<file path="src/rtl/mem_data_if_if.sv">
// Bundle for mem_data_if: CPU load/store request/response and data-side memory port B.
// master = the adapter, slave = the CPU/memory environment that drives it.
interface mem_data_if_if #(
    parameter int addr_size = 8
);
    logic                 cpu_req;
    logic [31:0]          cpu_addr;
    logic [31:0]          cpu_wdata;
    logic                 cpu_we;
    logic [1:0]           cpu_size;
    logic                 cpu_signed;
    logic [31:0]          cpu_rdata;
    logic                 cpu_ack;
    logic                 cpu_error;
    logic                 cpu_busy;
    logic [addr_size-1:0] mem_addr;
    logic [31:0]          mem_din;
    logic [3:0]           mem_wr;
    logic                 mem_enable;
    logic [31:0]          mem_dout;
    logic                 mem_ready;

    modport master (
        input  cpu_req, cpu_addr, cpu_wdata, cpu_we, cpu_size, cpu_signed,
        input  mem_dout, mem_ready,
        output cpu_rdata, cpu_ack, cpu_error, cpu_busy,
        output mem_addr, mem_din, mem_wr, mem_enable
    );

    modport slave (
        output cpu_req, cpu_addr, cpu_wdata, cpu_we, cpu_size, cpu_signed,
        output mem_dout, mem_ready,
        input  cpu_rdata, cpu_ack, cpu_error, cpu_busy,
        input  mem_addr, mem_din, mem_wr, mem_enable
    );
endinterface

</file>
<file path="src/rtl/mem_data_if.sv">
// Data-side adapter: byte/half/word CPU accesses onto a big-endian word memory port,
// with misalignment rejection and a bounded wait for mem_ready.
//
//   state | meaning
//   IDLE  | waiting for cpu_req, request fields latched on acceptance
//   ISSUE | mem_enable high for one cycle with address, lanes and data
//   WAIT  | waiting for mem_ready, timeout counter running
//   RESP  | cpu_ack (and cpu_error if any) high for one cycle
module mem_data_if #(
    parameter int addr_size = 8,
    parameter int timeout   = 4
) (
    input logic          clk,
    input logic          rst,
    mem_data_if_if.master bus
);
    localparam int CW = $clog2(timeout + 1);

    typedef enum logic [1:0] {IDLE, ISSUE, WAIT, RESP} state_t;

    state_t               r_state;
    logic                 r_we;
    logic                 r_signed;
    logic [1:0]           r_size;
    logic [1:0]           r_off;
    logic [CW-1:0]        r_cnt;
    logic [31:0]          r_cpu_rdata;
    logic                 r_cpu_ack;
    logic                 r_cpu_error;
    logic                 r_cpu_busy;
    logic                 r_mem_enable;
    logic [3:0]           r_mem_wr;
    logic [addr_size-1:0] r_mem_addr;
    logic [31:0]          r_mem_din;

    logic                 w_misaligned;
    logic [3:0]           w_lanes;
    logic [31:0]          w_din;
    logic [7:0]           w_byte;
    logic [15:0]          w_half;
    logic [31:0]          w_rdata;
    logic                 w_unused_addr;

    assign w_unused_addr = ^bus.cpu_addr[31:addr_size+2];

    always_comb begin
        w_misaligned = 1'b0;
        w_lanes      = 4'b0000;
        w_din        = bus.cpu_wdata;
        case (bus.cpu_size)
            2'b00: begin
                w_lanes = 4'b1000 >> bus.cpu_addr[1:0];
                w_din   = {4{bus.cpu_wdata[7:0]}};
            end
            2'b01: begin
                w_misaligned = bus.cpu_addr[0];
                w_lanes      = bus.cpu_addr[1] ? 4'b0011 : 4'b1100;
                w_din        = {2{bus.cpu_wdata[15:0]}};
            end
            2'b10: begin
                w_misaligned = |bus.cpu_addr[1:0];
                w_lanes      = 4'b1111;
            end
            default: w_misaligned = 1'b1;
        endcase
        if (!bus.cpu_we) w_lanes = 4'b0000;
    end

    // Big-endian: byte offset 0 sits in the top lane.
    always_comb begin
        w_byte = 8'h00;
        case (r_off)
            2'd0: w_byte = bus.mem_dout[31:24];
            2'd1: w_byte = bus.mem_dout[23:16];
            2'd2: w_byte = bus.mem_dout[15:8];
            default: w_byte = bus.mem_dout[7:0];
        endcase
        w_half  = r_off[1] ? bus.mem_dout[15:0] : bus.mem_dout[31:16];
        w_rdata = bus.mem_dout;
        case (r_size)
            2'b00:   w_rdata = {{24{r_signed & w_byte[7]}}, w_byte};
            2'b01:   w_rdata = {{16{r_signed & w_half[15]}}, w_half};
            default: w_rdata = bus.mem_dout;
        endcase
    end

    always_ff @(posedge clk) begin
        if (rst) begin
            r_state      <= IDLE;
            r_we         <= 1'b0;
            r_signed     <= 1'b0;
            r_size       <= 2'b00;
            r_off        <= 2'b00;
            r_cnt        <= '0;
            r_cpu_rdata  <= 32'h0;
            r_cpu_ack    <= 1'b0;
            r_cpu_error  <= 1'b0;
            r_cpu_busy   <= 1'b0;
            r_mem_enable <= 1'b0;
            r_mem_wr     <= 4'b0000;
            r_mem_addr   <= '0;
            r_mem_din    <= 32'h0;
        end else begin
            r_cpu_ack   <= 1'b0;
            r_cpu_error <= 1'b0;
            case (r_state)
                IDLE: begin
                    if (bus.cpu_req) begin
                        r_we       <= bus.cpu_we;
                        r_signed   <= bus.cpu_signed;
                        r_size     <= bus.cpu_size;
                        r_off      <= bus.cpu_addr[1:0];
                        r_cpu_busy <= 1'b1;
                        if (w_misaligned) begin
                            r_state     <= RESP;
                            r_cpu_ack   <= 1'b1;
                            r_cpu_error <= 1'b1;
                            r_cpu_rdata <= 32'h0;
                        end else begin
                            r_state      <= ISSUE;
                            r_mem_enable <= 1'b1;
                            r_mem_addr   <= bus.cpu_addr[addr_size+1:2];
                            r_mem_din    <= w_din;
                            r_mem_wr     <= w_lanes;
                        end
                    end
                end
                ISSUE: begin
                    r_mem_enable <= 1'b0;
                    r_mem_wr     <= 4'b0000;
                    r_cnt        <= '0;
                    r_state      <= WAIT;
                end
                WAIT: begin
                    if (bus.mem_ready) begin
                        r_state     <= RESP;
                        r_cpu_ack   <= 1'b1;
                        r_cpu_rdata <= r_we ? 32'h0 : w_rdata;
                    end else if (r_cnt == CW'(timeout - 1)) begin
                        r_state     <= RESP;
                        r_cpu_ack   <= 1'b1;
                        r_cpu_error <= 1'b1;
                        r_cpu_rdata <= 32'h0;
                    end else begin
                        r_cnt <= r_cnt + 1'b1;
                    end
                end
                RESP: begin
                    r_state    <= IDLE;
                    r_cpu_busy <= 1'b0;
                end
                default: r_state <= IDLE;
            endcase
        end
    end

    assign bus.cpu_rdata  = r_cpu_rdata;
    assign bus.cpu_ack    = r_cpu_ack;
    assign bus.cpu_error  = r_cpu_error;
    assign bus.cpu_busy   = r_cpu_busy;
    assign bus.mem_addr   = r_mem_addr;
    assign bus.mem_din    = r_mem_din;
    assign bus.mem_wr     = r_mem_wr;
    assign bus.mem_enable = r_mem_enable;
endmodule

</file>
<file path="src/flat_wrapper.sv">
// flat-port wrapper written by rule: the top's interface ports become plain ports
module mem_data_if_flat 
#(
    parameter int addr_size = 8,
    parameter int timeout   = 4
)
  (clk, rst, bus_cpu_req, bus_cpu_addr, bus_cpu_wdata, bus_cpu_we, bus_cpu_size, bus_cpu_signed, bus_mem_dout, bus_mem_ready, bus_cpu_rdata, bus_cpu_ack, bus_cpu_error, bus_cpu_busy, bus_mem_addr, bus_mem_din, bus_mem_wr, bus_mem_enable);
  mem_data_if_if #(.addr_size(addr_size)) bus_i ();
  input logic clk;
  input logic rst;
  input wire logic [$bits(bus_i.cpu_req)-1:0] bus_cpu_req;
  input wire logic [$bits(bus_i.cpu_addr)-1:0] bus_cpu_addr;
  input wire logic [$bits(bus_i.cpu_wdata)-1:0] bus_cpu_wdata;
  input wire logic [$bits(bus_i.cpu_we)-1:0] bus_cpu_we;
  input wire logic [$bits(bus_i.cpu_size)-1:0] bus_cpu_size;
  input wire logic [$bits(bus_i.cpu_signed)-1:0] bus_cpu_signed;
  input wire logic [$bits(bus_i.mem_dout)-1:0] bus_mem_dout;
  input wire logic [$bits(bus_i.mem_ready)-1:0] bus_mem_ready;
  output wire logic [$bits(bus_i.cpu_rdata)-1:0] bus_cpu_rdata;
  output wire logic [$bits(bus_i.cpu_ack)-1:0] bus_cpu_ack;
  output wire logic [$bits(bus_i.cpu_error)-1:0] bus_cpu_error;
  output wire logic [$bits(bus_i.cpu_busy)-1:0] bus_cpu_busy;
  output wire logic [$bits(bus_i.mem_addr)-1:0] bus_mem_addr;
  output wire logic [$bits(bus_i.mem_din)-1:0] bus_mem_din;
  output wire logic [$bits(bus_i.mem_wr)-1:0] bus_mem_wr;
  output wire logic [$bits(bus_i.mem_enable)-1:0] bus_mem_enable;
  assign bus_i.cpu_req = bus_cpu_req;
  assign bus_i.cpu_addr = bus_cpu_addr;
  assign bus_i.cpu_wdata = bus_cpu_wdata;
  assign bus_i.cpu_we = bus_cpu_we;
  assign bus_i.cpu_size = bus_cpu_size;
  assign bus_i.cpu_signed = bus_cpu_signed;
  assign bus_i.mem_dout = bus_mem_dout;
  assign bus_i.mem_ready = bus_mem_ready;
  assign bus_cpu_rdata = bus_i.cpu_rdata;
  assign bus_cpu_ack = bus_i.cpu_ack;
  assign bus_cpu_error = bus_i.cpu_error;
  assign bus_cpu_busy = bus_i.cpu_busy;
  assign bus_mem_addr = bus_i.mem_addr;
  assign bus_mem_din = bus_i.mem_din;
  assign bus_mem_wr = bus_i.mem_wr;
  assign bus_mem_enable = bus_i.mem_enable;
  mem_data_if #(.addr_size(addr_size), .timeout(timeout)) u_core (.clk(clk), .rst(rst), .bus(bus_i));
endmodule
</file>
<file path="config.mk">
export PLATFORM = asap7
export DESIGN_NAME = mem_data_if_flat
export DESIGN_NICKNAME = d
export VERILOG_FILES = /design/src/rtl/mem_data_if_if.sv /design/src/rtl/mem_data_if.sv /design/src/flat_wrapper.sv
export SDC_FILE = /design/constraint.sdc
export NUM_CORES = 1
export LEC_CHECK = 0
export BUFFER_PORTS_ARGS = -buffer_cell BUFx2_ASAP7_75t_R
export CAP_MARGIN = 20
export CORE_MARGIN = 0.75
export CORE_UTILIZATION = 40
export CORNER = TC
export CTS_BUF_LIST = BUFx8_ASAP7_75t_R BUFx16f_ASAP7_75t_R
export DETAILED_ROUTE_END_ITERATION = 7
export PLACE_DENSITY = 0.66
export REMOVE_ABC_BUFFERS = 1
export SETUP_SLACK_MARGIN = 30.0
export SYNTH_ARGS = -nofsm -noshare
export SYNTH_HDL_FRONTEND = slang
export SYNTH_SLANG_ARGS = --single-unit
</file>
<file path="constraint.sdc">
# times in ps, capacitances in fF
create_clock -name clk -period 380 [get_ports clk]
set_input_delay 76 -clock clk [delete_from_list [all_inputs] [get_ports clk]]
set_output_delay 76 -clock clk [all_outputs]
set_load 1 [all_outputs]
</file>
<file path="asap7_excerpts/config.mk">
# From asap7/config.mk (excerpt)
# A value set with ?= is a default, which the design's own settings replace.
export DONT_USE_CELLS          = *x1p*_ASAP7* *xp*_ASAP7*
export DONT_USE_CELLS          += SDF* ICG*
export IO_PLACER_H             ?= M4
export IO_PLACER_V             ?= M5
export MIN_ROUTING_LAYER       ?= M2
export MIN_CLK_ROUTING_LAYER   ?= M4
export MAX_ROUTING_LAYER       ?= M7
</file>
<file path="asap7_excerpts/tech.lef">
# From asap7/lef/asap7_tech_1x_201209.lef (excerpt)
LAYER M2
  TYPE ROUTING ;
  DIRECTION HORIZONTAL ;
  WIDTH 0.018 ;
  PITCH 0.045 0.036 ;
END M2
LAYER M3
  TYPE ROUTING ;
  DIRECTION VERTICAL ;
  PITCH 0.036 ;
  WIDTH 0.018 ;
END M3
LAYER M4
  TYPE ROUTING ;
  DIRECTION HORIZONTAL ;
  PITCH 0.048 ;
  WIDTH 0.024 ;
END M4
LAYER M5
  TYPE ROUTING ;
  DIRECTION VERTICAL ;
  PITCH 0.048 ;
  WIDTH 0.024 ;
END M5
LAYER M6
  TYPE ROUTING ;
  DIRECTION HORIZONTAL ;
  PITCH 0.064 ;
  WIDTH 0.032 ;
END M6
LAYER M7
  TYPE ROUTING ;
  DIRECTION VERTICAL ;
  PITCH 0.064 ;
  WIDTH 0.032 ;
  TYPE ROUTING ;
  DIRECTION VERTICAL ;
END M7
# From asap7/lef/asap7sc7p5t_28_R_1x_220121a.lef (excerpt)
SITE asap7sc7p5t
  CLASS CORE ;
  SIZE 0.054 BY 0.270 ;
END asap7sc7p5t
</file>
<file path="asap7_excerpts/setRC.tcl">
# From asap7/setRC.tcl (excerpt)
# Resistance in kohm and capacitance in fF, per um of wire. Final timing uses extracted values instead.
set_layer_rc -layer M2 -resistance 4.62311E-02 -capacitance 1.84542E-01
set_layer_rc -layer M3 -resistance 3.63251E-02 -capacitance 1.53955E-01
set_layer_rc -layer M4 -resistance 2.03083E-02 -capacitance 1.89434E-01
set_layer_rc -layer M5 -resistance 1.93005E-02 -capacitance 1.71593E-01
set_layer_rc -layer M6 -resistance 1.18619E-02 -capacitance 1.76146E-01
set_layer_rc -layer M7 -resistance 1.25311E-02 -capacitance 1.47030E-01
set_wire_rc -signal -resistance 3.23151E-02 -capacitance 1.73323E-01
set_wire_rc -clock -resistance 5.13971E-02 -capacitance 1.44549E-01
</file>
<file path="asap7_excerpts/cells.lib">
/* Excerpt of the cell library that the flow read, with its values unchanged. It holds, for a
   selection of cell families, the type with the most total area after synthesis (run 1). It also
   covers part of the worst setup path after layout (run 1). Delay tables are given for some arcs of
   that path, cut to the rows and columns near its slews and loads. Where several tables fit an
   arc's edges, the slowest sets its delay; tables that set no delay on this path are left out. The
   other tables are samples, cut to their first index points. Units and nominal conditions, the same
   in each file, are given once. Other cells, attributes and tables are omitted. */
/* asap7/lib/NLDM/asap7sc7p5t_AO_RVT_TT_nldm_211120.lib.gz */
library (asap7sc7p5t_AO_RVT_TT_nldm_211120) {
  delay_model : table_lookup;
  capacitive_load_unit (1,ff);
  leakage_power_unit : "1pW";
  time_unit : "1ps";
  voltage_unit : "1V";
  nom_temperature : 25;
  nom_voltage : 0.7;
  operating_conditions (PVT_0P7V_25C) {
    process : 1;
    temperature : 25;
    voltage : 0.7;
  }
  lu_table_template (delay_template_7x7_x1) {
    variable_1 : input_net_transition;
    variable_2 : total_output_net_capacitance;
  }
  cell (AO21x1_ASAP7_75t_R) {
    area : 0.08748;
    leakage_power () {
      value : 121.333;
    }
    pin (Y) {
      direction : output;
      function : "(A1 * A2) + (B)";
    }
    pin (A1) {
      direction : input;
      capacitance : 0.556025;
    }
    pin (A2) {
      direction : input;
      capacitance : 0.57002;
    }
    pin (B) {
      direction : input;
      capacitance : 0.570737;
    }
  }
  cell (AO32x2_ASAP7_75t_R) {
    area : 0.13122;
    pin (Y) {
      direction : output;
      function : "(A1 * A2 * A3) + (B1 * B2)";
      timing () {
        related_pin : "A3";
        timing_sense : positive_unate;
        timing_type : combinational;
        when : "(A1 * A2 * B1 * !B2)";
        cell_fall (delay_template_7x7_x1) {
          index_1 ("20, 40");
          index_2 ("1.44, 2.88, 5.76");
          values ( \
            "41.1204, 45.1807, 51.6624", \
            "46.4109, 50.4339, 56.9053" \
          );
        }
      }
    }
    pin (A1) {
      direction : input;
      capacitance : 0.508399;
    }
    pin (A2) {
      direction : input;
      capacitance : 0.416656;
    }
    pin (A3) {
      direction : input;
      capacitance : 0.463995;
    }
    pin (B1) {
      direction : input;
      capacitance : 0.444464;
    }
    pin (B2) {
      direction : input;
      capacitance : 0.401344;
    }
  }
  cell (AOI22x1_ASAP7_75t_R) {
    area : 0.1458;
    pin (Y) {
      direction : output;
      function : "(!A1 * !B1) + (!A1 * !B2) + (!A2 * !B1) + (!A2 * !B2)";
      timing () {
        related_pin : "A2";
        timing_sense : negative_unate;
        timing_type : combinational;
        when : "(A1 * !B1 * B2)";
        cell_rise (delay_template_7x7_x1) {
          index_1 ("10, 20, 40");
          index_2 ("5.76, 11.52, 23.04, 46.08");
          values ( \
            "32.812, 55.1667, 99.6846, 188.643", \
            "35.9569, 58.3573, 102.889, 191.824", \
            "42.7246, 65.1751, 109.65, 198.319" \
          );
        }
      }
    }
    pin (A1) {
      direction : input;
      capacitance : 1.07125;
    }
    pin (A2) {
      direction : input;
      capacitance : 1.20547;
    }
    pin (B1) {
      direction : input;
      capacitance : 0.977455;
    }
    pin (B2) {
      direction : input;
      capacitance : 1.12135;
    }
  }
}
/* asap7/lib/NLDM/asap7sc7p5t_INVBUF_RVT_TT_nldm_220122.lib.gz */
library (asap7sc7p5t_INVBUF_RVT_TT_nldm_211120) {
  cell (INVx1_ASAP7_75t_R) {
    area : 0.04374;
    leakage_power () {
      value : 51.1588;
    }
    pin (Y) {
      direction : output;
      function : "!A";
    }
    pin (A) {
      direction : input;
      capacitance : 0.619928;
    }
  }
}
/* asap7/lib/NLDM/asap7sc7p5t_OA_RVT_TT_nldm_211120.lib.gz */
library (asap7sc7p5t_OA_RVT_TT_nldm_211120) {
  lu_table_template (delay_template_7x7_x1) {
    variable_1 : input_net_transition;
    variable_2 : total_output_net_capacitance;
  }
  cell (OA211x2_ASAP7_75t_R) {
    area : 0.11664;
    leakage_power () {
      value : 158.446;
    }
    pin (Y) {
      direction : output;
      function : "(A1 * B * C) + (A2 * B * C)";
    }
    pin (A1) {
      direction : input;
      capacitance : 0.488092;
    }
    pin (A2) {
      direction : input;
      capacitance : 0.516908;
    }
    pin (B) {
      direction : input;
      capacitance : 0.393812;
    }
    pin (C) {
      direction : input;
      capacitance : 0.404454;
    }
  }
  cell (OAI22x1_ASAP7_75t_R) {
    area : 0.1458;
    pin (Y) {
      direction : output;
      function : "(!A1 * !A2) + (!B1 * !B2)";
      timing () {
        related_pin : "B1";
        timing_sense : negative_unate;
        timing_type : combinational;
        when : "(A1 * !A2 * !B2)";
        cell_fall (delay_template_7x7_x1) {
          index_1 ("80, 160, 320");
          index_2 ("0.72, 1.44");
          values ( \
            "20.9664, 24.4418", \
            "26.7238, 31.4043", \
            "33.6665, 39.9175" \
          );
        }
      }
    }
    pin (A1) {
      direction : input;
      capacitance : 1.07027;
    }
    pin (A2) {
      direction : input;
      capacitance : 1.2082;
    }
    pin (B1) {
      direction : input;
      capacitance : 0.978748;
    }
    pin (B2) {
      direction : input;
      capacitance : 1.12179;
    }
  }
}
/* asap7/lib/NLDM/asap7sc7p5t_SEQ_RVT_TT_nldm_220123.lib */
library (asap7sc7p5t_SEQ_RVT_TT_nldm_220123) {
  lu_table_template (delay_template_7x7) {
    variable_1 : input_net_transition;
    variable_2 : total_output_net_capacitance;
  }
  power_lut_template (passive_power_template_7x1) {
    variable_1 : input_transition_time;
  }
  cell (DFFHQNx1_ASAP7_75t_R) {
    area : 0.2916;
    leakage_power () {
      value : 229.737;
    }
    pin (QN) {
      direction : output;
      function : "IQN";
      timing () {
        related_pin : "CLK";
        timing_sense : non_unate;
        timing_type : rising_edge;
        cell_fall (delay_template_7x7) {
          index_1 ("10, 20");
          index_2 ("5.76, 11.52");
          values ( \
            "73.1098, 93.7363", \
            "76.3841, 97.0178" \
          );
        }
      }
    }
    pin (CLK) {
      direction : input;
      capacitance : 0.474736;
      internal_power () {
        when : "(!D * !QN)";
        fall_power (passive_power_template_7x1) {
          index_1 ("5, 10, 20");
          values ( \
            "0.573837, 0.570405, 0.564506" \
          );
        }
      }
    }
    pin (D) {
      direction : input;
      capacitance : 0.558822;
    }
    ff (IQN,IQNN) {
      clocked_on : "CLK";
      next_state : "!D";
    }
  }
}
/* asap7/lib/NLDM/asap7sc7p5t_SIMPLE_RVT_TT_nldm_211120.lib.gz */
library (asap7sc7p5t_SIMPLE_RVT_TT_nldm_211120) {
  lu_table_template (delay_template_7x7_x1) {
    variable_1 : input_net_transition;
    variable_2 : total_output_net_capacitance;
  }
  cell (AND2x2_ASAP7_75t_R) {
    area : 0.08748;
    pin (Y) {
      direction : output;
      function : "(A * B)";
      timing () {
        related_pin : "B";
        timing_sense : positive_unate;
        timing_type : combinational;
        cell_fall (delay_template_7x7_x1) {
          index_1 ("5, 10, 20, 40, 80, 160");
          index_2 ("1.44, 2.88, 5.76, 11.52");
          values ( \
            "19.0076, 22.1021, 27.4, 37.0981", \
            "20.6979, 23.8095, 29.1045, 38.8141", \
            "24.3725, 27.4639, 32.7735, 42.4365", \
            "30.8326, 34.0313, 39.3245, 49.0644", \
            "39.9316, 43.3393, 48.9381, 58.8166", \
            "52.7046, 56.5145, 62.5248, 72.6568" \
          );
        }
      }
    }
    pin (A) {
      direction : input;
      capacitance : 0.483326;
    }
    pin (B) {
      direction : input;
      capacitance : 0.526322;
    }
  }
}
</file>
Word-level counts from Yosys, hierarchy flattened. Cells that the tools add are included. Widths: inputs -> output; s select.

Flip-flop bits (word level): 91. Input bits: 104. Output and inout port bits: 80. Word-level logic and storage cells: 87.

Add/subtract/negate cells: 1. Equality and inequality tests: 15. Shift operators: 1. Muxes and demuxes: 37. Bitwise operators: 3. Reductions and logical operators: 16.

Operators by type and width (number): $pmux 32 s2 (3); $mux 32 (5); $pmux 8 s3 (1); $mux 16 (1); $mux 4 (4); $pmux 4 s3 (1); $reduce_and 3->1 (3); $eq 2x1->1 const B (4); $eq 2x2->1 const B (4); $logic_not 2->1 (4); $mux 1 (8); $mux 2 (4); $ne 2x2->1 const B (4); $pmux 1 s2 (4); $pmux 2 s4 (1); $pmux 4 s2 (1); $reduce_bool 2->1 (4); $mux 3 (2); $pmux 3 s2 (1); $reduce_and 2->1 (3); $reduce_and 4->1 (1); $shr 4x2->4 const A (1); $add 3x1->3 const B (1); $eq 3x2->1 const B (1); other kinds (6) (7).

Logic depth before layout (Yosys ltp). Gate-level depths: netlist (run 1).

Depth after elaboration: 7. Gate-level depth with buffers: 7. Depth with buffers taken out: 5.

Worst setup path before layout (run 1). No wires, ideal clock.

Path kind: input -> register. Start: input port bus_cpu_size[0]. End: register u_core.r_cpu_rdata[20] (netlist: u_core.bus.cpu_rdata[20]). Setup time: 20.3 ps. Arrival: 292.5 ps. Required time: 359.7 ps. Slack: 67.2 ps. Cell stages on the path: 7. Path buffers: 2. Path through: BUFx6f > OR3x2 > NAND2x2 > AOI221x1 > NOR2x2 > BUFx6f > AO32x2.

Word-level cells in the longest chain between the ends: 4.

Ends and longest elaborated chain: start: declaration (line flat_wrapper.sv:15) `input wire logic [$bits(bus_i.cpu_size)-1:0] bus_cpu_size;`; $eq 2x2->1 (tied with other cells) (line mem_data_if.sv:50) `case (bus.cpu_size)`; $pmux 1 s3 * (line mem_data_if.sv:50); $ne 2x1->1 (no source line) *; $reduce_and 4->1 (no source line) *; end signal: assignment (line mem_data_if.sv:138) `r_cpu_rdata <= r_we ? 32'h0 : w_rdata;`; end: declaration (line mem_data_if.sv:27) `logic [31:0] r_cpu_rdata;`.

Every way passes the cells marked *; elsewhere a longest branch is shown, timed or not. A chain may end at the register's enable or synchronous reset.

Worst setup path in the final report (run 1).
Start: register u_core.r_size[0]. End: register u_core.r_cpu_rdata[28] (netlist: u_core.bus.cpu_rdata[28]).

Word-level cells in the longest chain between the ends: 5.

Ends and longest elaborated chain: start: declaration (line mem_data_if.sv:24) `logic [1:0] r_size;`; start signal: assignment (line mem_data_if.sv:111) `r_size <= bus.cpu_size;`; $eq 2x1->1 / $logic_not 2->1 (equally long branches) (line mem_data_if.sv:80) `case (r_size)`; $pmux 32 s2 * (line mem_data_if.sv:80); $mux 32 * (line mem_data_if.sv:138); $mux 32 * (line mem_data_if.sv:135) `if (bus.mem_ready) begin`; $pmux 32 s2 * (line mem_data_if.sv:106) `case (r_state)`.

Marks and branches as above.

Cells and area after synthesis (run 1), for the excerpt's cell types.
Cells by type: DFFHQNx1 (number 91, total area 26.536 sq um); OA211x2 (number 54, total area 6.299 sq um); INVx1 (number 122, total area 5.336 sq um); AO21x1 (number 46, total area 4.024 sq um); OAI22x1 (number 27, total area 3.937 sq um); AND2x2 (number 30, total area 2.624 sq um); AO32x2 (number 10, total area 1.312 sq um); AOI22x1 (number 3, total area 0.437 sq um); types not in the excerpt (23) (number 219, total area 21.360 sq um); all cells (number 602, total area 71.865 sq um).

Cell delays on the worst setup path of the routed design (run 1). Extracted parasitics: loads include the wires, and delays are computed at the effective capacitance, not at the whole load.

Path kind: register -> register. Launch clock arrival: 54.1 ps.

Arcs: DFFHQNx1 (arc CLK->QN, transitions rise->fall, wire delay to the input 0.0 ps, slew at the input 17.5 ps, fanout 12, load capacitance 9.41 fF, arc delay 88.0 ps, arrival at the output 142.2 ps); AND2x2 (arc B->Y, transitions fall->fall, wire delay to the input 0.2 ps, slew at the input 80.8 ps, fanout 5, load capacitance 3.23 fF, arc delay 44.0 ps, arrival at the output 186.3 ps); AND2x2 (arc B->Y, transitions fall->fall, wire delay to the input 0.1 ps, slew at the input 18.4 ps, fanout 2, load capacitance 2.61 fF, arc delay 26.2 ps, arrival at the output 212.6 ps); AOI22x1 (arc A2->Y, transitions fall->rise, wire delay to the input 0.1 ps, slew at the input 14.3 ps, fanout 16, load capacitance 19.38 fF, arc delay 85.4 ps, arrival at the output 298.2 ps); OAI22x1 (arc B1->Y, transitions rise->fall, wire delay to the input 3.6 ps, slew at the input 183.0 ps, fanout 1, load capacitance 0.80 fF, arc delay 28.3 ps, arrival at the output 330.1 ps); AO32x2 (arc A3->Y, transitions fall->fall, wire delay to the input 0.1 ps, slew at the input 34.2 ps, fanout 1, load capacitance 0.66 fF, arc delay 42.7 ps, arrival at the output 372.9 ps).

Arrival: 372.9 ps. Required time: 428.9 ps. Slack: 56.0 ps.

==> flow_summary.yaml, run 1 <==
clock_tree:
  cts_sinks: 91
  cts_tree: "built"
  hold_buffers: 0
  clockRootBuffer: "BUFx8"
  cts_setup_buffers: 0
  ctsLongestPathBuffers: 2
  clk_pin_slew_ps: 18
  cts_inserted_buffers: 9
  clk_latency_ps: 54
  ctsResizeCount: 0
  cts_max_level: 3
logic_synthesis:
  synth_area_um2: 71.9
  netlist_top_cells_count: "122 x INVx1, 91 x DFFHQNx1, 54 x OA211x2, 46 x AO21x1, 46 x OR3x1"
  synthSimpleGateAreaFrac_pct: 16.0
  syn_avg_cell_area_um2: 0.119
  yosys_register_bits: 91
  yosys_most_used_dff: "DFFHQNx1"
  synth_xor_area_share_pct: 0
  netlist_instances: 602
  yosysSeqAreaShare_pct: 36.9
  synth_area_leaders: "DFFHQNx1 37%, OA211x2 8.8%, INVx1 7.4%, AO21x1 5.6%, OR3x1 5.6%"
  yosysMostFrequentCell: "INVx1"
  yosysTopAreaCellShare_pct: 36.9
  synth.yosys.warnings: 1
  synth-compound-area-share_pct: 34.8
  synth.distinct_cells: 31
  yosys.area_share.adder_pct: 0
  synthArstFlopShare_pct: 0
  post-synth-top-area-cell: "DFFHQNx1"
  synth_comb_area_leader: "compound AO/OA/AOI/OAI gates"
timing:
  max_freq_mhz: 3090
  final.min_clock_period_ps: 324
  slew_headroom_pct: 42.8
  fin_crit_sh_pct: 85.3
  hold_slack_ps: 52.1
  setup_viol: 0
  rsz0062_at_grt: "false"
  drv_slew: 0
  skew_ps: 3.22
  tightest_slew_ps: 183
  setup_ws_ps: 56.0
  final_hold_viol_count: 0
critical_path:
  worstPathArrival_ps: 373
  crit_path_start_kind: "flop"
  worstPathMaxFanout: 16
  required_ps: 429
  crit_type: "flop to flop"
  end_kind: "flop"
outcome:
  outcome: "finished clean"
detailed_routing:
  drcViolationCount: 0
  wl_per_cell_um: 2.07
  wl_um: 1760
  viasPerCell: 7.17
  final_antenna_net_count: 0
  m2Wirelength_um: 670
  wl_m3_um: 810
  vias: 6083
  first_pass_iters: 4
  drt_iter0_markers: 113
  wl_m4_um: 216
global_routing:
  m4_usage_pct: 4.02
  grt_overflow: 0
  m2_usage_pct: 20.7
  use_m3_pct: 18.8
  track_usage_pct: 9.58
  grt_pass1_vias: 5779
  top_usage_layer: "M2"
  grt_pass1_wl_um: 2790
  grt_max_degree: 78
power:
  worst_ir_drop_vdd_v: 0.00223
  power_density_nw_per_um2: 8370
  leakage_nw: 77.4
floorplanning:
  floorplan.initialDensity_pct: 40.6
  fp.dieW_um: 14.9
  fp.dieH_um: 14.9
  rows: 49
  core-area_um2: 177
  die-area_um2: 222
  num_io_pins: 184
placed_design:
  dp_hpwl_um: 1290
  post_dp_cell_area_um2: 84.4
  io_buffers: 161
  place_congestion: 0.538
  place_worst_setup_slack_ps: 55.4
hold_path:
  hold_class: "flop to flop"
layout:
  areaGrowthSynthToFinish_pct: 20.4
  final_util_pct: 48.8
  drive_gt1_share_pct: 44.8
  nNetsFinal: 849
  stdcell_area_um2: 86.5
  diodes: 0
job:
  max_cap_viol_count: 0
-- cells by family (layout without fill, tap and decap cells) --
logic type,Yosys count,after routing
and+or+nand+nor,129,129
AOI/OAI and AO/OA,216,216
buffers and inverters,166,314
DFF,91,91
-- state kept, by name, summed over array words and instances, names as in the netlist, 2 cells and up --
| register | count |
|---|---|
| u_core.bus.mem_din | 32 |
| u_core.r_cnt | 3 |
| u_core.bus.cpu_rdata | 32 |
| u_core.r_size | 2 |
| u_core.bus.mem_wr | 4 |
| u_core.r_off | 2 |
| u_core.bus.mem_addr | 8 |
| u_core.r_state | 2 |
-- path summary, 6_finish.rpt --
check / start / endpoint / slack [ps] / cells past startpoint
min reg2reg: u_core.bus.cpu_rdata[9]$_SDFFE_PP0P_ / u_core.bus.cpu_rdata[9]$_SDFFE_PP0P_ / 52 / 1
max reg2reg: u_core.r_size[0]$_SDFFE_PP0P_ / u_core.bus.cpu_rdata[28]$_SDFFE_PP0P_ / 56 / 5
max: u_core.r_size[0]$_SDFFE_PP0P_ / u_core.bus.cpu_rdata[28]$_SDFFE_PP0P_ / 56 / 5
min: u_core.bus.cpu_rdata[9]$_SDFFE_PP0P_ / u_core.bus.cpu_rdata[9]$_SDFFE_PP0P_ / 52 / 1
-- routing by layer --
metal / part of all wire [%] / vias up
M5: 3.4 / 0
M4: 12 / 75
M1: - / 2367
M6: 0 / 0
M3: 46 / 430
M2: 38 / 3211
M7: 0 / -
-- where the power goes --
part	switching [mW]	leakage, nW	internal (mW)
registers	0.0112	20.2	0.312
clock network	0.0958	2.81	0.101
logic	0.106	54.4	0.0986
total	0.213	77.4	0.511
-- per-stage QoR --
stage	cells	TNS, ps	total power, mW
after global routing	848	0	0.744
after CTS	848	0	0.727
after global placement	832	0	0.535
final	848	0	0.724
after floorplan	558	-2142	0.475
after detailed placement	832	0	0.537
-- cells in the final DEF, fill, tap and decap left out --
master and count:
AND2x2 30, AND3x1 9, AND4x1 1, AO21x1 46
AO221x1 4, AO22x1 15, AO32x1 9, AO32x2 10
AOI211x1 3, AOI21x1 6, AOI221x1 1, AOI22x1 3
BUFx2 161, BUFx3 14, BUFx6f 1, BUFx8 11
DFFHQNx1 91, INVx1 124, INVx2 3, NAND2x1 18
NAND2x2 1, NOR2x1 5, NOR2x2 1, OA211x2 54
OA21x2 36, OA222x2 1, OAI21x1 1, OAI22x1 27
OR2x2 12, OR3x1 46, OR3x2 1, OR4x1 4
OR5x1 1
-- critical path, stage by stage, from the launching register on --
cell and delay, ps:
DFFHQNx1 88, AND2x2 44, AND2x2 26, AOI22x1 85, OAI22x1 28, AO32x2 43
-- area by class of cell --
cell class	instances	area (um^2)
multi-input cells	345	36.5
flip-flops and latches	91	26.5
repair buffers	176	13.1
clock inverters	5	0.248
well taps	98	2.86
clock buffers	11	1.92
fillers	927	90.6
inverters	122	5.35
Note: power is estimated with default switching activity, not from simulation.
==> inputs of run 2 (changes only) <==
--- a/config.mk
+++ b/config.mk
@@ -7,12 +7,14 @@
 export LEC_CHECK = 0
 export BUFFER_PORTS_ARGS = -buffer_cell BUFx2_ASAP7_75t_R
 export CAP_MARGIN = 20
+export CELL_PAD_IN_SITES_DETAIL_PLACEMENT = 0
+export CELL_PAD_IN_SITES_GLOBAL_PLACEMENT = 2
 export CORE_MARGIN = 0.75
-export CORE_UTILIZATION = 40
+export CORE_UTILIZATION = 31
 export CORNER = TC
 export CTS_BUF_LIST = BUFx8_ASAP7_75t_R BUFx16f_ASAP7_75t_R
 export DETAILED_ROUTE_END_ITERATION = 7
-export PLACE_DENSITY = 0.66
+export PLACE_DENSITY_LB_ADDON = 0.1
 export REMOVE_ABC_BUFFERS = 1
 export SETUP_SLACK_MARGIN = 30.0
 export SYNTH_ARGS = -nofsm -noshare
==> run 2 against run 1 <==
- sequential share of layout area is 0.39 points lower
- sequential power hardly changed
- routed wire length is 7.6% higher
- final cell count is 2.1% higher
- core utilization is 11 points lower
- clock-buffer cell count stayed put
- sequential cell count stayed put
- clock skew is 0.75 ps higher
==> flow_summary.yaml, run 2 (synthesized netlist as in run 1, its figures left out) <==
critical_path:
  worstPathArrival_ps: 377
  critical-path-top-delay-family: "compound AO/OA/AOI/OAI gates"
  crit_slowest_cell: "DFFHQNx1"
  crit_path_start_kind: "flop"
  path_cells: "INVx1 > AO21x1 > AOI22x1 > OAI22x1 > AO32x2"
  crit_buf_inv: 1
  ff2ff_setup_slack_ps: 54
  end_kind: "flop"
  cpPeakStageDelay_ps: 89
  reg2reg_depth: 5
  worstPathMaxFanout: 16
  r2r_start: "u_core.r_off[1]$_SDFFE_PP0P_"
  r2r_end: "u_core.bus.cpu_rdata[27]$_SDFFE_PP0P_"
  crit_type: "flop to flop"
  required_ps: 431
clock_tree:
  cts_inserted_buffers: 9
  cts_sinks: 91
  clockRootBuffer: "BUFx8"
  ctsLongestPathBuffers: 2
  cts_max_level: 3
  clk_latency_ps: 56
  cts_setup_buffers: 0
  clk_pin_slew_ps: 19
  cts_tree: "built"
  hold_buffers: 0
  ctsResizeCount: 0
placed_design:
  dp_hpwl_um: 1390
  io_buffers: 161
  place_congestion: 0.541
  dp.cells: 850
layout:
  final_util_pct: 38.2
  num-fill-cells: 1242
  final_cell_count_no_fill: 866
  areaGrowthSynthToFinish_pct: 22.0
  drive_gt1_share_pct: 45.4
  nNetsFinal: 853
  diodes: 0
  final_cell_mix: "161 x BUFx2, 122 x INVx1, 91 x DFFHQNx1"
  layout_commonest_cell: "BUFx2"
power:
  power_density_nw_per_um2: 8570
  leakage_nw: 78.6
  worst_ir_drop_vdd_v: 0.00283
timing:
  setup_viol: 0
  final_hold_viol_count: 0
  rsz0062_at_grt: "false"
  tightest_slew_ps: 180
  skew_ps: 3.97
  drv_slew: 0
  max_freq_mhz: 3060
  fin_crit_sh_pct: 85.9
  slew_headroom_pct: 43.7
  final.min_clock_period_ps: 326
global_routing:
  track_usage_pct: 8.23
  grt_pass1_wl_um: 2930
  grt_pass1_vias: 5953
  grt_overflow: 0
  grt_max_degree: 64
detailed_routing:
  final_antenna_net_count: 0
  m2Wirelength_um: 759
  vias: 5918
  drcViolationCount: 0
  viasPerCell: 6.83
  wl_m3_um: 877
  wl_m4_um: 174
  wl_um: 1890
  first_pass_iters: 4
  wl_per_cell_um: 2.18
  drt_iter0_markers: 109
hold_path:
  hold_class: "flop to flop"
  hp-start: "u_core.bus.cpu_rdata[5]$_SDFFE_PP0P_"
  hold-path-endpoint: "u_core.bus.cpu_rdata[5]$_SDFFE_PP0P_"
  hold_path_depth: 1
outcome:
  outcome: "finished clean"
floorplanning:
  num_io_pins: 184
  fp.dieH_um: 16.7
  floorplan.initialDensity_pct: 31.3
  rows: 56
  fp.dieW_um: 16.7
  core-area_um2: 229
  die-area_um2: 280
job:
  max_cap_viol_count: 0
## run 2: cell types whose count changed in the layout (fill, tap and decap cells not counted), sizes merged
| cell | before | now |
|---|---|---|
| BUF | 187 | 191 |
## run 2: power breakdown
part           total (mW)  switching (mW)  internal, mW
Clock               0.223           0.110         0.113
Sequential          0.323          0.0128         0.310
Combinational       0.204           0.104         0.100
## run 2: final cells by class
class / instances / area, um^2 / area share (%)
multi-input combinational: 345 / 36.5 / 41.7
sequential: 91 / 26.5 / 30.3
timing repair buffer: 180 / 13.5 / 15.4
inverter: 122 / 5.35 / 6.10
tap: 112 / 3.27 / 3.73
clock buffer: 11 / 2.07 / 2.36
clock inverter: 5 / 0.408 / 0.466
## run 2: how the worst max path moves through the flow
stage	startpoint	to	slack [ps]	cells past startpoint
after floorplan	u_core.r_state[0]$_SDFFE_PP0P_	u_core.bus.mem_addr[0]$_SDFFE_PP0P_	-44	4
after global placement	bus_cpu_size[0]	u_core.bus.cpu_rdata[24]$_SDFFE_PP0P_	55	6
after detailed placement	bus_cpu_size[0]	u_core.bus.cpu_rdata[27]$_SDFFE_PP0P_	52	6
after CTS	u_core.r_off[1]$_SDFFE_PP0P_	u_core.bus.cpu_rdata[27]$_SDFFE_PP0P_	53	5
after global routing	u_core.r_off[1]$_SDFFE_PP0P_	u_core.bus.cpu_rdata[24]$_SDFFE_PP0P_	38	5
final	u_core.r_off[1]$_SDFFE_PP0P_	u_core.bus.cpu_rdata[27]$_SDFFE_PP0P_	54	5
## run 2: through the flow
stage | power [mW] | instance area, um^2 | setup slack [ps] | TNS [ps] | hold slack, ps
4_1_cts | 0.757 | 87.7 | 53.1 | 0 | 49.6
5_1_grt | 0.777 | 87.7 | 38.1 | 0 | 48.7
3_5_place_dp | 0.540 | 85.2 | 52.1 | 0 | 52.4
2_1_floorplan | 0.475 | 68.4 | -43.6 | -2142 | 50.5
6_report | 0.751 | 87.7 | 53.6 | 0 | 51.9
3_3_place_gp | 0.540 | 85.2 | 54.6 | 0 | 51.8
## run 2: per-layer routing
metal	GRT usage (%)	part of all wire [%]	up-vias
M6	0	0	0
M3	16.4	46	337
M7	0	0	-
M5	2.97	4.1	0
M1	-	-	2375
M2	17.5	40	3118
M4	3.31	9.2	88
==> inputs of run 3 (changes only) <==
==> constraint.sdc (replaced) <==
# times in ps, capacitances in fF
create_clock -name clk -period 380 [get_ports clk]
set_input_delay 57 -clock clk [delete_from_list [all_inputs] [get_ports clk]]
set_output_delay 57 -clock clk [all_outputs]
set_load 1 [all_outputs]
==> run 3 against run 2 <==
- sequential power barely moved
- clock power is 4% higher
- final cell count shrank 0.12%
- first-iteration DRC count up 41%
- global-route usage grew 0.063 points
- fmax about the same
==> flow_summary.yaml, run 3 (synthesized netlist as in run 1, its figures left out) <==
detailed_routing:
  viasPerCell: 6.88
  wl_per_cell_um: 2.19
  vias: 5947
  first_pass_iters: 5
  final_antenna_net_count: 0
  wl_um: 1890
  drcViolationCount: 0
  drt_iter0_markers: 154
critical_path:
  cpPeakStageDelay_ps: 90
  crit_slowest_cell: "DFFHQNx1"
  r2r_start: "u_core.r_state[0]$_SDFFE_PP0P_"
  required_ps: 430
  crit_buf_inv: 1
  r2r_end: "u_core.bus.mem_din[18]$_SDFFE_PP0P_"
  crit_path_start_kind: "flop"
  critical-path-top-delay-family: "simple AND/OR/NAND/NOR gates"
  worstPathArrival_ps: 377
  crit_type: "flop to flop"
  ff2ff_setup_slack_ps: 53
  path_cells: "AND2x2 > NAND2x1 > NOR2x1 > BUFx3 > OA211x2"
  worstPathMaxFanout: 41
  end_kind: "flop"
  reg2reg_depth: 5
  cp-startpoint: "u_core.r_state[0]$_SDFFE_PP0P_"
timing:
  tns_ps: 0
  fin_crit_sh_pct: 86.0
  rsz0062_at_grt: "false"
  max_freq_mhz: 3060
  skew_ps: 5.07
  setup_viol: 0
  slew_headroom_pct: 43.9
  final.min_clock_period_ps: 327
  final_hold_viol_count: 0
  drv_slew: 0
  setup_ws_ps: 53.2
  tightest_slew_ps: 180
layout:
  areaGrowthSynthToFinish_pct: 22.0
  num-fill-cells: 1243
  regArea_um2: 26.5
  nNetsFinal: 852
  drive_gt1_share_pct: 45.2
  multiInputGateArea_um2: 36.5
  stdcell_area_um2: 87.7
  layout_commonest_cell: "BUFx2"
  final_cell_mix: "161 x BUFx2, 123 x INVx1, 91 x DFFHQNx1"
  diodes: 0
hold_path:
  hold_path_depth: 2
  hold-path-endpoint: "u_core.r_signed$_SDFFE_PP0P_"
  hold_class: "primary input to flop"
  hp-start: "bus_cpu_signed"
clock_tree:
  hold_buffers: 0
  cts_inserted_buffers: 9
  clk_latency_ps: 58
  clk_pin_slew_ps: 18
  clockRootBuffer: "BUFx8"
  ctsLongestPathBuffers: 2
  cts_tree: "built"
  cts_sinks: 91
  cts_max_level: 3
  cts_setup_buffers: 0
  ctsResizeCount: 0
placed_design:
  io_buffers: 161
  post_dp_cell_area_um2: 85.0
  place_worst_setup_slack_ps: 56.1
  dp_hpwl_um: 1380
  place_congestion: 0.539
power:
  p_clk_share_pct: 30.6
  netSwitchingFraction_pct: 29.1
  leakage_nw: 78.6
  power.internal_mw: 0.538
  p_switching_mw: 0.221
  combPwrFrac_pct: 26.9
  power_density_nw_per_um2: 8660
  worst_ir_drop_vdd_v: 0.00216
  seq_power_share_pct: 42.5
floorplanning:
  fp.dieW_um: 16.7
  fp.dieH_um: 16.7
  rows: 56
  num_io_pins: 184
  floorplan.initialDensity_pct: 31.3
  core-area_um2: 229
  die-area_um2: 280
global_routing:
  grt_pass1_vias: 5970
  track_usage_pct: 8.29
  grt_overflow: 0
  grt_max_degree: 64
  grt_pass1_wl_um: 2940
job:
  max_cap_viol_count: 0
outcome:
  outcome: "finished clean"
==> run 3: cell types whose count changed in the layout (fill, tap and decap cells not counted) <==
cell,delta
BUFx6f,-1
INVx1,+1
INVx3,+1
INVx5,-3
BUFx16f,+1
==> run 3: final cells by class <==
| type | instances | share of cell area [%] |
|---|---|---|
| clock inverters | 4 | 0.250 |
| repair buffers | 179 | 15.3 |
| well taps | 112 | 3.73 |
| clock buffers | 12 | 2.73 |
| flip-flops and latches | 91 | 30.3 |
| inverters | 122 | 6.10 |
| multi-input cells | 345 | 41.7 |
==> run 3: through the flow <==
step	hold slack, ps	cells	power, mW	utilization [%]
6_report	30.9	865	0.759	38.2
3_5_place_dp	52.4	849	0.540	37.1
3_3_place_gp	51.7	849	0.539	37.1
2_1_floorplan	50.5	558	0.475	-
4_1_cts	31.1	865	0.766	38.2
5_1_grt	27.7	865	0.784	38.2
==> run 3: worst max path at each step <==
| stage | to | slack (ps) | cells past startpoint |
|---|---|---|---|
| final | u_core.bus.mem_din[18]$_SDFFE_PP0P_ | 53 | 5 |
| after global routing | u_core.bus.mem_din[17]$_SDFFE_PP0P_ | 41 | 5 |
| after CTS | u_core.bus.cpu_rdata[29]$_SDFFE_PP0P_ | 52 | 5 |
| after detailed placement | u_core.bus.cpu_rdata[29]$_SDFFE_PP0P_ | 56 | 5 |
| after global placement | u_core.bus.mem_din[12]$_SDFFE_PP0P_ | 56 | 5 |
| after floorplan | u_core.bus.mem_addr[0]$_SDFFE_PP0P_ | -44 | 4 |
==> run 3: per-layer routing <==
| metal | wire length [um] | vias up | track usage (%) | part of all wire (%) |
|---|---|---|---|---|
| M7 | 0 | - | 0 | 0 |
| M6 | 0 | 0 | 0 | 0 |
| M5 | 78 | 0 | 2.88 | 4.1 |
| M4 | 174 | 87 | 3.45 | 9.2 |
| M3 | 889 | 339 | 16.6 | 47 |
| M2 | 749 | 3148 | 17.6 | 40 |
| M1 | - | 2373 | - | - |
==> run 3: power groups by stage <==
stage	clock network, mW	registers, mW	logic [mW]
floorplan	0	0.339	0.137
global placement	0	0.334	0.205
detailed placement	0	0.334	0.206
CTS	0.236	0.323	0.206
global route	0.244	0.324	0.217
finish	0.232	0.323	0.204
